### config.mk
export PLATFORM = asap7
export DESIGN_NAME = gear_shift_ctrl
export DESIGN_NICKNAME = d
export VERILOG_FILES = /design/src/rtl/gear_shift_pkg.sv /design/src/rtl/gs_hold_cnt.sv /design/src/rtl/gear_shift_ctrl.sv
export SDC_FILE = /design/constraint.sdc
export NUM_CORES = 1
export LEC_CHECK = 0
export BUFFER_PORTS_ARGS = -buffer_cell BUFx2_ASAP7_75t_R
export CORE_MARGIN = 2
export CORE_UTILIZATION = 41
export CORNER = WC
export DETAILED_ROUTE_END_ITERATION = 7
export HOLD_SLACK_MARGIN = 10.0
export SLEW_MARGIN = 30
export SYNTH_ARGS = -nofsm -noshare
export SYNTH_HDL_FRONTEND = slang
export SYNTH_HIERARCHICAL = 1
export SYNTH_MINIMUM_KEEP_SIZE = 0
export SYNTH_SLANG_ARGS = --single-unit
### constraint.sdc
# times in ps, capacitances in fF
create_clock -name clk -period 1290 [get_ports clk]
set_input_delay 64.5 -clock clk [delete_from_list [all_inputs] [get_ports clk]]
set_output_delay 64.5 -clock clk [all_outputs]
set_load 2 [all_outputs]
### src/rtl/gear_shift_pkg.sv
// gear_shift_pkg: shared types and default constants for the gear shift controller.
//   gs_state_t   : controller state encoding (OFF, IDLE, DRIVE, COOL)
//   *_DEF        : default parameter values used by gear_shift_ctrl and gs_hold_cnt
package gear_shift_pkg;

  typedef enum logic [1:0] {
    OFF,
    IDLE,
    DRIVE,
    COOL
  } gs_state_t;

  localparam int unsigned RPM_W_DEF     = 8;
  localparam int unsigned NUM_GEARS_DEF = 5;
  localparam int unsigned UP_TH_DEF     = 200;
  localparam int unsigned DN_TH_DEF     = 80;
  localparam int unsigned HOLD_CYC_DEF  = 4;
  localparam int unsigned COOL_CYC_DEF  = 8;

endpackage

### src/rtl/gs_hold_cnt.sv
// gs_hold_cnt: saturating count of consecutive qualifying samples.
//   clk   in  clock, rising edge
//   reset in  asynchronous active-low reset
//   qual  in  current sample qualifies; a non-qualifying sample empties the count
//   clr   in  restart the run: earlier samples are discarded, this one still counts if qual
//   done  out this sample is the HOLD_CYC-th (or later) consecutive qualifying one
module gs_hold_cnt
  import gear_shift_pkg::*;
#(
  parameter int unsigned HOLD_CYC = HOLD_CYC_DEF
) (
  input  logic clk,
  input  logic reset,
  input  logic qual,
  input  logic clr,
  output logic done
);

  localparam int unsigned CW = $clog2(HOLD_CYC + 1);

  logic [CW-1:0] cnt;
  logic [CW-1:0] base;

  always_comb begin
    base = clr ? '0 : cnt;
    done = qual && (base >= CW'(HOLD_CYC - 1));
  end

  always_ff @(posedge clk or negedge reset) begin
    if (!reset) begin
      cnt <= '0;
    end else if (!qual) begin
      cnt <= '0;
    end else if (base != CW'(HOLD_CYC)) begin
      cnt <= base + 1'b1;
    end else begin
      cnt <= base;
    end
  end

endmodule

### src/rtl/gear_shift_ctrl.sv
// gear_shift_ctrl: automatic gearbox controller with hold filter and post-shift cooldown.
//   clk      in  clock, rising edge
//   reset    in  asynchronous active-low reset
//   A        in  ignition (1 = on)
//   rpm      in  engine rpm, sampled every edge
//   kick     in  kickdown request (only when GEAR_SHIFT_KICKDOWN_EN is defined)
//   gear     out current gear, 0 = neutral
//   AC       out engine running
//   shift_up out one-cycle upshift pulse
//   shift_dn out one-cycle downshift pulse
//   busy     out high while cooling down after a shift
// Build option: define GEAR_SHIFT_KICKDOWN_EN to add the kick port and kickdown logic.
module gear_shift_ctrl
  import gear_shift_pkg::*;
#(
  parameter int unsigned RPM_W     = RPM_W_DEF,
  parameter int unsigned NUM_GEARS = NUM_GEARS_DEF,
  parameter int unsigned UP_TH     = UP_TH_DEF,
  parameter int unsigned DN_TH     = DN_TH_DEF,
  parameter int unsigned HOLD_CYC  = HOLD_CYC_DEF,
  parameter int unsigned COOL_CYC  = COOL_CYC_DEF
) (
  input  logic             clk,
  input  logic             reset,
  input  logic             A,
  input  logic [RPM_W-1:0] rpm,
`ifdef GEAR_SHIFT_KICKDOWN_EN
  input  logic             kick,
`endif
  output logic [3:0]       gear,
  output logic             AC,
  output logic             shift_up,
  output logic             shift_dn,
  output logic             busy
);

  if (NUM_GEARS < 2 || NUM_GEARS > 15) begin : g_bad_num_gears
    $error("gear_shift_ctrl: NUM_GEARS must be in 2..15");
  end
  if (DN_TH >= UP_TH) begin : g_bad_thresholds
    $error("gear_shift_ctrl: DN_TH must be below UP_TH");
  end
  if (HOLD_CYC < 1 || COOL_CYC < 1) begin : g_bad_cycles
    $error("gear_shift_ctrl: HOLD_CYC and COOL_CYC must be at least 1");
  end

  localparam int unsigned CCW = $clog2(COOL_CYC + 1);
  localparam logic [3:0]  NG4 = 4'(NUM_GEARS);

  gs_state_t      state, state_n;
  logic [3:0]     gear_n;
  logic           up_n, dn_n;
  logic [CCW-1:0] cool_q, cool_n;
  logic           up_cond, dn_cond, qual, dir_up, clr, done;
  logic           prev_up, prev_dn;

  // Direction memory lets a sample that reverses direction restart the run
  // instead of extending the opposite one.
  always_comb begin
    up_cond = rpm >= RPM_W'(UP_TH);
    dn_cond = rpm < RPM_W'(DN_TH);
    qual    = 1'b0;
    dir_up  = 1'b1;
    if (A) begin
      if (state == IDLE) begin
        qual   = !dn_cond;
        dir_up = 1'b1;
      end else if (state == DRIVE) begin
        qual   = up_cond | dn_cond;
        dir_up = up_cond;
      end
    end
    clr = qual & ((dir_up & prev_dn) | (!dir_up & prev_up));
  end

  gs_hold_cnt #(
    .HOLD_CYC(HOLD_CYC)
  ) u_hold (
    .clk  (clk),
    .reset(reset),
    .qual (qual),
    .clr  (clr),
    .done (done)
  );

  always_comb begin
    state_n = state;
    gear_n  = gear;
    up_n    = 1'b0;
    dn_n    = 1'b0;
    cool_n  = cool_q;
    if (!A) begin
      state_n = OFF;
      gear_n  = '0;
      cool_n  = '0;
    end else begin
      unique case (state)
        OFF: state_n = IDLE;
        IDLE: begin
          if (done) begin
            gear_n  = 4'd1;
            up_n    = 1'b1;
            state_n = COOL;
            cool_n  = '0;
          end
        end
        DRIVE: begin
`ifdef GEAR_SHIFT_KICKDOWN_EN
          if (kick && gear >= 4'd3) begin
            gear_n  = gear - 4'd2;
            dn_n    = 1'b1;
            state_n = COOL;
            cool_n  = '0;
          end else
`endif
          if (done && dir_up) begin
            if (gear < NG4) begin
              gear_n  = gear + 4'd1;
              up_n    = 1'b1;
              state_n = COOL;
              cool_n  = '0;
            end
          end else if (done) begin
            gear_n  = gear - 4'd1;
            dn_n    = 1'b1;
            state_n = (gear == 4'd1) ? IDLE : COOL;
            cool_n  = '0;
          end
        end
        COOL: begin
          if (cool_q == CCW'(COOL_CYC - 1)) begin
            state_n = DRIVE;
            cool_n  = '0;
          end else begin
            cool_n = cool_q + 1'b1;
          end
        end
        default: state_n = OFF;
      endcase
    end
  end

  always_ff @(posedge clk or negedge reset) begin
    if (!reset) begin
      state    <= OFF;
      gear     <= '0;
      AC       <= 1'b0;
      shift_up <= 1'b0;
      shift_dn <= 1'b0;
      busy     <= 1'b0;
      cool_q   <= '0;
      prev_up  <= 1'b0;
      prev_dn  <= 1'b0;
    end else begin
      state    <= state_n;
      gear     <= gear_n;
      AC       <= (state_n != OFF);
      shift_up <= up_n;
      shift_dn <= dn_n;
      busy     <= (state_n == COOL);
      cool_q   <= cool_n;
      prev_up  <= qual & dir_up;
      prev_dn  <= qual & !dir_up;
    end
  end

endmodule
; ---- Word-level counts from Yosys, hierarchy flattened
; Index checks and enable logic that the tools add are counted.
[word_totals]
ff_bits = 19
inputBits = 11
output_inout_bits = 8
wordCells = 82
[classes]
n_addsub = 4
order_cmp = 4
n_eq_ne = 12
mux = 37
n_bitwise = 7
n_reduce_logical = 8
[op_table]
columns = cell, count
row1 = 2-to-1 mux 4 bit, 10
row2 = 2-to-1 mux 2 bit, 7
row3 = 2-to-1 mux 1 bit, 13
row4 = case mux 4 bit (3 select lines), 1
row5 = 2-to-1 mux 3 bit, 3
row6 = "adder 4 x 1 -> 4 bit, second input constant", 2
row7 = "greater-or-equal comparator 8 bit, second input constant", 1
row8 = "< comparator 8 x 7 -> 1 bit, second input constant", 1
row9 = "inequality test 4 x 3 -> 1 bit, second input constant", 2
row10 = case mux 2 bit (4 select lines), 1
row11 = case mux 4 bit (2 select lines), 1
row12 = "equality test 2 bit, second input constant", 3
row13 = "inequality test 3 bit, second input constant", 2
row14 = bitwise AND 1 bit, 5
row15 = "equality test 4 x 1 -> 1 bit, second input constant", 1
row16 = "equality test 4 x 3 -> 1 bit, second input constant", 1
row17 = "< comparator 4 x 3 -> 1 bit, second input constant", 1
row18 = "inequality test 4 x 1 -> 1 bit, second input constant", 1
row19 = AND reduction 4 bit, 1
row20 = "subtractor 4 x 1 -> 4 bit, second input constant", 1
row21 = "adder 3 x 1 -> 3 bit, second input constant", 1
row22 = "greater-or-equal comparator 3 x 2 -> 1 bit, second input constant", 1
row23 = "inequality test 3 x 1 -> 1 bit, second input constant", 1
row24 = "equality test 2 x 1 -> 1 bit, second input constant", 1
row25 = other kinds (7), 10

; ---- Longest topological paths before layout
; Gate-level depths: netlist of run 1.
[depth]
depth_word = 16
ltp_mapped = 17
depth_no_buf = 13

; ---- Modules after synthesis
; The synthesis of run 1 kept the hierarchy.
[by_module_without_submodules]
columns = mod, instances, cells_per_inst, area_per_inst_um2, seq_area_each_um2
row1 = gear_shift_ctrl, 1, 119, 15.674, 6.065
row2 = gs_hold_cnt, 1, 14, 2.172, 1.137

; ---- Worst setup path after synthesis of run 1
; OpenSTA, ideal clock, no wires.
[synth_timing]
path_kind = input port to flip-flop
startpoint = in rpm[5]
endpoint = reg gear[3]
setup_time_ps = 10.9
arrival_time_ps = 679.9
required_time_ps = 1279.1
slack_ps = 599.2
stages = 16
n_path_buf = 3
path_cell_list = OR3x1 -> NAND2x1 -> AOI21x1 -> AO21x1 -> AND2x2 -> OA211x2 -> BUFx2 -> INVx1 -> AND3x1 -> INVx1 -> AO221x1 -> BUFx6f -> AND2x4 -> AO21x1 -> AO32x1 -> BUFx3
[synth_via]
elab_cells_between_ends = 26
cone_classes = order compare: 3 / eq/ne: 3 / mux: 10 / bitwise: 5 / reduce/logical: 5
[synth_rtl]
columns = item, line_no
row1 = from (decl), gear_shift_ctrl.sv:26  ; input logic [RPM_W-1:0] rpm,
row2 = greater-or-equal comparator 8 bit / < comparator 8 x 7 -> 1 bit (equally long branches), "gear_shift_ctrl.sv:60, gear_shift_ctrl.sv:61"
row3 = bitwise OR 1 bit, gear_shift_ctrl.sv:69  ; qual = up_cond | dn_cond;
row4 = 2-to-1 mux 1 bit, gear_shift_ctrl.sv:68  ; end else if (state == DRIVE) begin
row5 = 2-to-1 mux 1 bit (*), gear_shift_ctrl.sv:65  ; if (state == IDLE) begin
row6 = 2-to-1 mux 1 bit (*), gear_shift_ctrl.sv:64  ; if (A) begin
row7 = net qual, gear_shift_ctrl.sv:54  ; logic up_cond, dn_cond, qual, dir_up, clr, done;
row8 = bitwise AND 1 bit (*), gear_shift_ctrl.sv:73  ; clr = qual & ((dir_up & prev_dn) | (!dir_up & prev_up));
row9 = net clr, gear_shift_ctrl.sv:54
row10 = 2-to-1 mux 3 bit (*), gs_hold_cnt.sv:25  ; base = clr ? '0 : cnt;
row11 = greater-or-equal comparator 3 x 2 -> 1 bit (*), gs_hold_cnt.sv:26  ; done = qual && (base >= CW'(HOLD_CYC - 1));
row12 = logical AND 1 bit (*), gs_hold_cnt.sv:26
row13 = net done, gear_shift_ctrl.sv:54
row14 = logical AND 1 bit, gear_shift_ctrl.sv:116  ; if (done && dir_up) begin
row15 = 2-to-1 mux 4 bit, gear_shift_ctrl.sv:116
row16 = case mux 4 bit (2 select lines), gear_shift_ctrl.sv:97  ; unique case (state)
row17 = 2-to-1 mux 4 bit, gear_shift_ctrl.sv:92  ; if (!A) begin
row18 = to (signal assigned), gear_shift_ctrl.sv:156  ; gear <= gear_n;
row19 = to (decl), gear_shift_ctrl.sv:30  ; output logic [3:0] gear,
; Mark *: on every way through the listed nets, which the timed path passes. The rest lies on a longest branch.
; A chain may end at the register's enable or synchronous reset.

; ---- Worst setup path in the final report of run 1
[layout_timing]
startpoint = reg state[1]
endpoint = reg gear[2]
[layout_via]
elab_chain_cells = 15
elab_cells_between_ends = 25
cone_classes = order compare: 1 / eq/ne: 6 / mux: 10 / bitwise: 4 / reduce/logical: 4
[layout_rtl]
columns = item, line_no
row1 = from (decl), gear_shift_ctrl.sv:50  ; gs_state_t state, state_n;
row2 = from (signal assigned), gear_shift_ctrl.sv:155  ; state <= state_n;
row3 = equality test 2 bit, gear_shift_ctrl.sv:68
row4 = 2-to-1 mux 1 bit, gear_shift_ctrl.sv:68
row5 = 2-to-1 mux 1 bit, gear_shift_ctrl.sv:65
row6 = 2-to-1 mux 1 bit, gear_shift_ctrl.sv:64
row7 = zero test 1 bit, gear_shift_ctrl.sv:73
row8 = bitwise AND 1 bit, gear_shift_ctrl.sv:73
row9 = bitwise OR 1 bit, gear_shift_ctrl.sv:73
row10 = bitwise AND 1 bit, gear_shift_ctrl.sv:73
row11 = 2-to-1 mux 3 bit, gs_hold_cnt.sv:25
row12 = greater-or-equal comparator 3 x 2 -> 1 bit, gs_hold_cnt.sv:26
row13 = logical AND 1 bit (*), gs_hold_cnt.sv:26
row14 = net done, gear_shift_ctrl.sv:54
row15 = logical AND 1 bit, gear_shift_ctrl.sv:116
row16 = 2-to-1 mux 4 bit, gear_shift_ctrl.sv:116
row17 = case mux 4 bit (2 select lines), gear_shift_ctrl.sv:97
row18 = 2-to-1 mux 4 bit, gear_shift_ctrl.sv:92
; Marked as above.

==> flow_summary.toml, run 1 <==
[clocking]
numCtsBuffers = 3
insertion_delay_ps = 68
cts_setup_buffers = 0
clkTransAtPathRegs_ps = 52
clockBufferDepth = 2
hold_buffers = 1
cts_root_buf = "BUFx2"
cts_tree = "built"
clock-sinks = 19
cts_max_level = 1
cts_resized = 0

[power]
pwr_density_cell_nw_per_um2 = 967
p_total_uw = 19.8
max-vdd-ir-drop_uv = 337
cellLeakagePower_nw = 215

[hold_path]
worstHoldPathType = "input pin to flip-flop"
holdPathStages = 1

[status]
status = "finished clean"

[sta]
hold_viol_final = 0
fmax_mhz = 1310
finalSetupViolations = 0
setup_slack_ps = 526
rsz0062_at_grt = "false"
period_needed_ps = 764
finalSetupTns_ps = 0
skew_ps = 6.24
period_share_pct = 59.2
worst_pin_slew_ps = 129
max-slew-margin-rel_pct = 59.8
drv_slew = 0
hold_ws_ps = 19.6

[route]
final_antenna_net_count = 0
viasPerCell = 5.76
route.m3.wl_um = 139
drtIter0Drc = 21
top_layer_used = "M5"
vias = 1180
wirelength_m2_um = 129
routed_wl_um = 306
route.detailed.drc = 0
avgRoutedWirePerCell_um = 1.49
dr.pass1.iters = 2
wl_m4_um = 34

[finish]
num-nets-final = 171
layout.cells.non_filler = 205
syn_to_final_growth_pct = 15.0
post-route-util_pct = 50.6
drive_above_1_share_pct = 33.3
fin_area_um2 = 20.5
antenna_cells = 0
fillCellCount = 222

[logic_synthesis]
yosys.cell_types.count = 34
synth_seq_area_share_pct = 40.4
avgSynthCellArea_um2 = 0.134
syn_inst = 133
ys_seq_elements = 19
synth_area_um2 = 17.8
yosysWarnings = 33

[critical_path]
cp_num_buf_inv = 3
crit_family = "simple AND/OR/NAND/NOR gates"
endpoint_kind = "flip-flop"
worstPathRequired_ps = 1334
slowest_delay_ps = 144
critPathArrivalTime_ps = 807
crit_chain = "INVx2, AND3x1, NAND2x1, OA211x2, INVx1, AND3x1, INVx1, AO221x1, NAND2x1, AO33x2, AO211x2"
setup.worst_path.start_class = "flip-flop"
path_class = "flip-flop to flip-flop"
r2r_cells = 11
critical_path.max_fanout = 10
critical_path_depth = 11
cp_slowest_cell = "DFFASRHQNx1"

[job]
maxCapViolCount = 0

[placement]
place.gp.congestion = 0.514
dpl.hpwl_um = 237
numPortBuffers = 15
place_ws_ps = 537
placed_area_um2 = 20.0
dp_cells = 200

[floorplan]
die_area_um2 = 112
core_area_um2 = 40.6
die_y_um = 10.6
die_w_um = 10.6
num_rows = 23
pin_count = 19
initial_core_util_pct = 44.0

[global_routing]
track_usage_pct = 3.43
grt_max_degree = 20
first_global_vias = 1097
grt-ovfl-total = 0
grt_pass1_wl_um = 509
## cells in the mapped netlist
| cell type | n | area (um^2) |
|---|---|---|
| AND3x2 | 1 | 0.102 |
| OR3x1 | 4 | 0.350 |
| OR2x2 | 3 | 0.262 |
| BUFx3 | 3 | 0.262 |
| AOI221x1 | 1 | 0.204 |
| OR4x1 | 1 | 0.102 |
| NOR2x1 | 5 | 0.437 |
| BUFx2 | 5 | 0.365 |
| AO21x1 | 9 | 0.787 |
| AO32x1 | 2 | 0.233 |
| AND4x2 | 1 | 0.117 |
| AO221x1 | 1 | 0.146 |
| INVx2 | 2 | 0.117 |
| TIEHIx1 | 2 | 0.0875 |
| INVx1 | 16 | 0.700 |
| AND2x4 | 1 | 0.146 |
| AOI21x1 | 2 | 0.233 |
| AOI211x1 | 2 | 0.350 |
| AND4x1 | 2 | 0.204 |
| XNOR2x2 | 1 | 0.160 |
| OA211x2 | 5 | 0.583 |
| OA21x2 | 9 | 0.919 |
| XOR2x1 | 1 | 0.175 |
| BUFx6f | 1 | 0.146 |
| AND2x2 | 8 | 0.700 |
| NOR3x1 | 1 | 0.160 |
| NAND2x1 | 9 | 0.787 |
| AOI22x1 | 1 | 0.146 |
| AND3x1 | 8 | 0.700 |
| DFFASRHQNx1 | 19 | 7.20 |
| BUFx4f | 2 | 0.233 |
| OAI21x1 | 3 | 0.350 |
| AO33x2 | 1 | 0.146 |
| AO211x2 | 1 | 0.233 |
## routing by layer
layer | vias up | global-route usage (%)
M7 | - | 0
M2 | 652 | 8.10
M1 | 477 | -
M3 | 45 | 6.02
M6 | 0 | 0
M4 | 6 | 1.91
M5 | 0 | 0.777
## area by class of cell
type	instances	area [um^2]	area share, %
Inverter	18	0.816	3.98
Timing Repair Buffer	16	1.17	5.69
Clock buffer	4	0.423	2.06
Sequential cell	19	7.20	35.1
Tie cell	19	0.831	4.05
Multi-Input combinational cell	83	8.73	42.6
Tap cell	46	1.34	6.54
## registers in the layout, summed over array words and instances (netlist names)
register	cells
prev_dn	1
u_hold/cnt	3
AC	1
gear	4
shift_dn	1
prev_up	1
shift_up	1
cool_q	4
busy	1
state	2
## path summary, 6_finish.rpt
path / from / to / slack [ps]
setup reg to reg: state[1] / gear[2] / 526
min in group asynchronous: reset / cool_q[2] / 26
hold reg to reg: cool_q[3] / cool_q[3] / 95
hold / removal: A / AC / 20
max in group asynchronous: reset / shift_up / 1228
setup / recovery: state[1] / gear[2] / 526
## logic make-up after synthesis
| kind of cell | after synthesis | synth area share, % |
|---|---|---|
| buffers and inverters | 29 | 10.2 |
| AOI/OAI and AO/OA | 37 | 24.3 |
| xor gates and xnor gates | 2 | 1.88 |
| and+or+nand+nor | 44 | 22.8 |
| other | 2 | 0.490 |
| DFF | 19 | 40.4 |
## layout by cell type (no fill, tap or decap), drive strengths merged, types with 2 or more instances in the layout
master and n:
OAI21 3, OR3 4, INV 18, AND3 9, OR2 3, AO32 2, AO21 9, AOI211 2
OA211 5, AOI21 2, AND4 3, NAND2 9, OA21 9, NOR2 5, DFFASRHQN 19, BUF 20
TIEHI 19, AND2 9
## power breakdown
part	leakage, nW	switching [mW]	internal [mW]
registers	35.9	0.000220	0.00800
clock network	7.07	0.00428	0.00442
logic	172	0.00157	0.00113
No activity file was read; power rests on OpenSTA's default activity.
==> run 2: changes to the inputs <==
==> constraint.sdc (replaced) <==
# times in ps, capacitances in fF
create_clock -name clk -period 743 [get_ports clk]
set_input_delay 37.15 -clock clk [delete_from_list [all_inputs] [get_ports clk]]
set_output_delay 37.15 -clock clk [all_outputs]
set_load 2 [all_outputs]
==> run 2 against run 1 <==
  * Sequential cell count stayed put
  * Global-route usage is 0.070 points higher
  * Register-to-register slack worse by 470 ps
  * Via count is 6.1% higher
  * Wire length stayed put
  * Sequential power is 72% higher
  * Critical path depth is 1 higher
  * Total power is 57% higher
  * Largest power group is now sequential cells
==> flow_summary.toml, run 2 (synthesis gave the netlist of run 1 again) <==
[status]
status = "finished clean"

[sta]
fmax_mhz = 1460
skew_ps = 6.38
worst_pin_slew_ps = 129
period_needed_ps = 684
hold_viol_final = 0
finalSetupViolations = 0
drv_slew = 0
period_share_pct = 92.0
finalSetupTns_ps = 0
rsz0062_at_grt = "false"
max-slew-margin-rel_pct = 59.6
hold_ws_ps = 12.2

[floorplan]
die_y_um = 10.6
die_area_um2 = 112
num_rows = 23
core_area_um2 = 40.6
pin_count = 19
die_w_um = 10.6
initial_core_util_pct = 44.0

[critical_path]
critical_path.max_fanout = 7
worstPathRequired_ps = 787
r2r_slack_ps = 59
path_class = "flip-flop to flip-flop"
setup.worst_path.start_class = "flip-flop"
endpoint_kind = "flip-flop"
critPathArrivalTime_ps = 727

[global_routing]
first_global_vias = 1176
grt_pass1_wl_um = 522
grt_max_degree = 20
track_usage_pct = 3.50
grt-ovfl-total = 0

[route]
routed_wl_um = 306
wirelength_m2_um = 123
avgRoutedWirePerCell_um = 1.42
vias = 1252
final_antenna_net_count = 0
viasPerCell = 5.82
route.m3.wl_um = 140
dr.pass1.iters = 2
route.detailed.drc = 0
wl_m4_um = 37
drtIter0Drc = 46

[placement]
dpl.hpwl_um = 243
placed_area_um2 = 20.5
numPortBuffers = 15
place.gp.congestion = 0.515

[clocking]
cts_tree = "built"
cts_resized = 0
cts_max_level = 1
clockBufferDepth = 2
clock-sinks = 19
numCtsBuffers = 3
cts_root_buf = "BUFx2"
insertion_delay_ps = 69
clkTransAtPathRegs_ps = 55

[finish]
seq_area_um2 = 7.20
num-nets-final = 181
layout_common_cells = "BUFx2 (29), DFFASRHQNx1 (19), TIEHIx1 (19)"
antenna_cells = 0
syn_to_final_growth_pct = 18.4
fillCellCount = 249
drive_above_1_share_pct = 37.3
reg_top3 = "cool_q (4), gear (4), u_hold/cnt (3)"
final_common_cell = "BUFx2"
multi_input_area_um2 = 8.73
fin_area_um2 = 21.1

[power]
max-vdd-ir-drop_uv = 551
cellLeakagePower_nw = 225
pwr_density_cell_nw_per_um2 = 1480

[job]
maxCapViolCount = 0

[hold_path]
worstHoldPathType = "input pin to flip-flop"
## run 2: final timing paths
| check | startpoint | to | cells past startpoint |
|---|---|---|---|
| setup / recovery | state[1] | gear[2] | 12 |
| hold / removal | rpm[6] | prev_dn | 3 |
| setup reg to reg | state[1] | gear[2] | 12 |
| hold reg to reg | cool_q[3] | cool_q[3] | 2 |
| max in group asynchronous | reset | cool_q[1] | 3 |
| min in group asynchronous | reset | shift_dn | 3 |
## run 2: metrics by stage
stage | utilization, % | instances | setup slack (ps) | total power [mW]
3_3_place_gp | 50.6 | 207 | 70.5 | 0.0198
3_5_place_dp | 50.6 | 207 | 71.1 | 0.0198
4_1_cts | 52.1 | 215 | 55.8 | 0.0317
5_1_grt | 52.1 | 215 | 35.5 | 0.0326
2_1_floorplan | - | 150 | 56.7 | 0.0182
6_report | 52.1 | 215 | 59.4 | 0.0312
## run 2: what timing repair did
action / in CTS / in global routing
setup buffers: 0 / 0
hold buffers: 4 / 0
hold endpoints to repair: 21 / 0
## run 2: final cells by class
cell class              instances  share of cell area (%)
clock buffers                   3                    1.04
clock inverters                 1                   0.414
inverters                      18                    3.86
multi-input cells              83                    41.3
flip-flops and latches         19                    34.1
well taps                      46                    6.35
tie cells                      19                    3.93
repair buffers                 26                    8.97
## run 2: where the power goes
group	switching, mW	internal, mW
sequential	0.000301	0.0139
combinational	0.00288	0.00229
clock	0.00781	0.00383
## run 2: critical path, stage by stage (launching register included)
cell and delay (ps):
DFFASRHQNx1 113, BUFx2 54, AND2x2 39, AO21x1 34
AND2x2 38, OA211x2 58, INVx1 24, AND3x1 45
INVx1 36, AO221x1 84, NAND2x1 39, AO33x2 52
AO211x2 39
## run 2: metal layers
layer	share of wire [%]	global-route usage (%)	up-vias
M6	0	0	0
M4	12	2.12	7
M3	46	6.41	59
M1	-	-	497
M5	1.6	0.926	0
M7	0	0	-
M2	40	7.69	689
==> run 3: changes to the inputs <==
--- a/config.mk
+++ b/config.mk
@@ -5,6 +5,7 @@
 export SDC_FILE = /design/constraint.sdc
 export NUM_CORES = 1
 export LEC_CHECK = 0
+export ABC_AREA = 1
 export BUFFER_PORTS_ARGS = -buffer_cell BUFx2_ASAP7_75t_R
 export CORE_MARGIN = 2
 export CORE_UTILIZATION = 41
==> run 3 against run 2 <==
  * Register-to-register slack lost 8 ps
  * Hold slack gained 11 ps
  * Synthesized cell count is 3.0% higher
  * Combinational power increased by 73%
  * Utilization increased by 1.4 points
  * Total power is 29% higher
  * Non-clock buffer count down 7
  * Sequential cell count is the same
  * Clock power up 30%
  * Cell count increased by 3.3%
  * Critical endpoint unchanged
==> flow_summary.toml, run 3 <==
[status]
status = "finished clean"

[logic_synthesis]
yosysWarnings = 33
yosys.cell_types.count = 26
synthArstFlopShare_pct = 100
avgSynthCellArea_um2 = 0.131
synth-adder-area-share_pct = 0
synth_comb_area_leader = "simple AND/OR/NAND/NOR gates"
ys_seq_elements = 19
yosysMostFrequentCell = "INVx1"
synth_common_cells = "INVx1 (21), DFFASRHQNx1 (19), NOR2x1 (16)"
synth_compound_area_share_pct = 18.5
synthTopCellsByArea = "DFFASRHQNx1 (40%), NOR2x1 (7.8%), OAI21x1 (6.5%)"
post_synth_and_or_nand_nor_area_fraction_pct = 30.2
synth_ff_type = "DFFASRHQNx1"
yosysTopAreaCellShare_pct = 40.2
syn_inst = 137
synth_xor_area_share_pct = 1.87
yosys.area.top_type = "DFFASRHQNx1"
synth_seq_area_share_pct = 40.2
synth_area_um2 = 17.9

[critical_path]
rr_startpoint = "state[1]"
path_class = "flip-flop to flip-flop"
endpoint_kind = "flip-flop"
setup.worst_path.start_class = "flip-flop"
r2r_cells = 16
worstPathRequired_ps = 792
critPathArrivalTime_ps = 741
critical_path.max_fanout = 8
startpoint = "state[1]"

[route]
avgRoutedWirePerCell_um = 1.33
routed_wl_um = 295
drtIter0Drc = 20
wl_m4_um = 24
final_antenna_net_count = 0
top_layer_used = "M5"
route.m3.wl_um = 145
wirelength_m2_um = 111
dr.pass1.iters = 2
vias = 1163
viasPerCell = 5.24
route.detailed.drc = 0

[finish]
drive_above_1_share_pct = 29.0
reg_top3 = "cool_q (4), gear (4), u_hold/cnt (3)"
syn_to_final_growth_pct = 20.9
layout_common_cells = "BUFx2 (22), INVx1 (21), DFFASRHQNx1 (19), TIEHIx1 (19), NOR2x1 (16)"
final_common_cell = "BUFx2"
fin_area_um2 = 21.7
fillCellCount = 248
num-nets-final = 188
antenna_cells = 0
seq_area_um2 = 7.20
multi_input_area_um2 = 9.05

[global_routing]
first_global_vias = 1172
grt-ovfl-total = 0
track_usage_pct = 3.36
grt_max_degree = 20
grt_pass1_wl_um = 497

[placement]
dpl.hpwl_um = 247
numPortBuffers = 15
placed_area_um2 = 21.0
place.gp.congestion = 0.488

[clocking]
cts_tree = "built"
insertion_delay_ps = 68
clockBufferDepth = 2
numCtsBuffers = 3
cts_setup_buffers = 0
cts_max_level = 1
hold_buffers = 4
cts_resized = 0
clock-sinks = 19
cts_root_buf = "BUFx2"
clkTransAtPathRegs_ps = 54

[job]
maxCapViolCount = 0

[power]
cellLeakagePower_nw = 211
pwr_density_cell_nw_per_um2 = 1860
combinationalPowerShare_pct = 22.9
pwr-share-clk_pct = 37.4
switching_share_pct = 34.2
p_seq_share_pct = 39.7
p_int_uw = 26.4
p_total_uw = 40.4
max-vdd-ir-drop_uv = 761
p_switching_uw = 13.8

[floorplan]
pin_count = 19
die_w_um = 10.6
core_area_um2 = 40.6
die_area_um2 = 113
num_rows = 23
initial_core_util_pct = 44.2
die_y_um = 10.6

[sta]
max-slew-margin-rel_pct = 60.1
rsz0062_at_grt = "false"
period_share_pct = 93.1
hold_viol_final = 0
fmax_mhz = 1450
worst_pin_slew_ps = 128
finalSetupTns_ps = 0
skew_ps = 7.13
drv_slew = 0
period_needed_ps = 692
finalSetupViolations = 0

[hold_path]
worstHoldPathType = "input pin to asynchronous set/reset pin"
-- run 3: cell count changes in the layout (fill, tap and decap cells not counted), moves of 6 or more --
cell / before / now
AOI21x1: 2 / 8
BUFx2: 29 / 22
NOR2x1: 5 / 16
OA21x2: 9 / 3
OAI21x1: 3 / 10
-- run 3: layout make-up --
cell class | instances | area share, %
repair buffers | 19 | 6.39
well taps | 46 | 6.19
inverters | 29 | 6.66
flip-flops and latches | 19 | 33.2
tie cells | 19 | 3.83
clock buffers | 4 | 1.95
multi-input cells | 86 | 41.8
-- run 3: power groups by stage --
stage	clock network, mW	logic, mW	registers [mW]
2_1_floorplan	0	0.00711	0.0164
3_3_place_gp	0	0.00893	0.0165
6_report	0.0151	0.00926	0.0160
5_1_grt	0.0161	0.00981	0.0161
4_1_cts	0.0153	0.00933	0.0160
3_5_place_dp	0	0.00903	0.0165
-- run 3: worst paths after layout --
| check | end | slack, ps |
|---|---|---|
| min reg2reg | cool_q[3] | 81 |
| max | gear[2] | 51 |
| min | state[1] | 23 |
| max in group asynchronous | gear[1] | 683 |
| min in group clk | state[0] | 37 |
| max reg2reg | gear[2] | 51 |
-- run 3: cell families (layout without fill, tap and decap cells) --
group,after synthesis,count (layout)
XOR/XNOR,2,2
AND/OR/NAND/NOR,54,54
other,2,19
AO/OA/AOI/OAI,30,30
buffers and inverters,30,52
flip-flops,19,19
-- run 3: metal layers --
layer / global-route usage, % / up-vias
M6: 0 / 0
M7: 0 / -
M4: 1.55 / 10
M1: - / 483
M5: 1.18 / 0
M3: 6.90 / 29
M2: 6.67 / 641
-- run 3: critical path, cell delays in order, from the launching register on --
cell and delay (ps):
DFFASRHQNx1 125, INVx4 29, NAND2x2 32, NOR2x2 30, INVx2 23, NOR2x1 32
OA21x2 46, NOR2x1 28, NOR2x2 28, NAND2x2 28, INVx2 23, INVx1 28
AOI21x1 45, AOI21x1 71, OAI21x1 45, AND2x4 41, NOR2x2 14
-- run 3: per-stage QoR --
step                      utilization (%)  instances  setup WS (ps)  hold slack [ps]
after floorplan                         -        154            105             8.90
after global placement               51.7        214           57.6             63.6
after detailed placement             51.7        214           52.6             64.5
after CTS                            53.4        222           48.7             23.3
after global routing                 53.4        222           27.8             26.2
final                                53.4        222           51.4             23.1
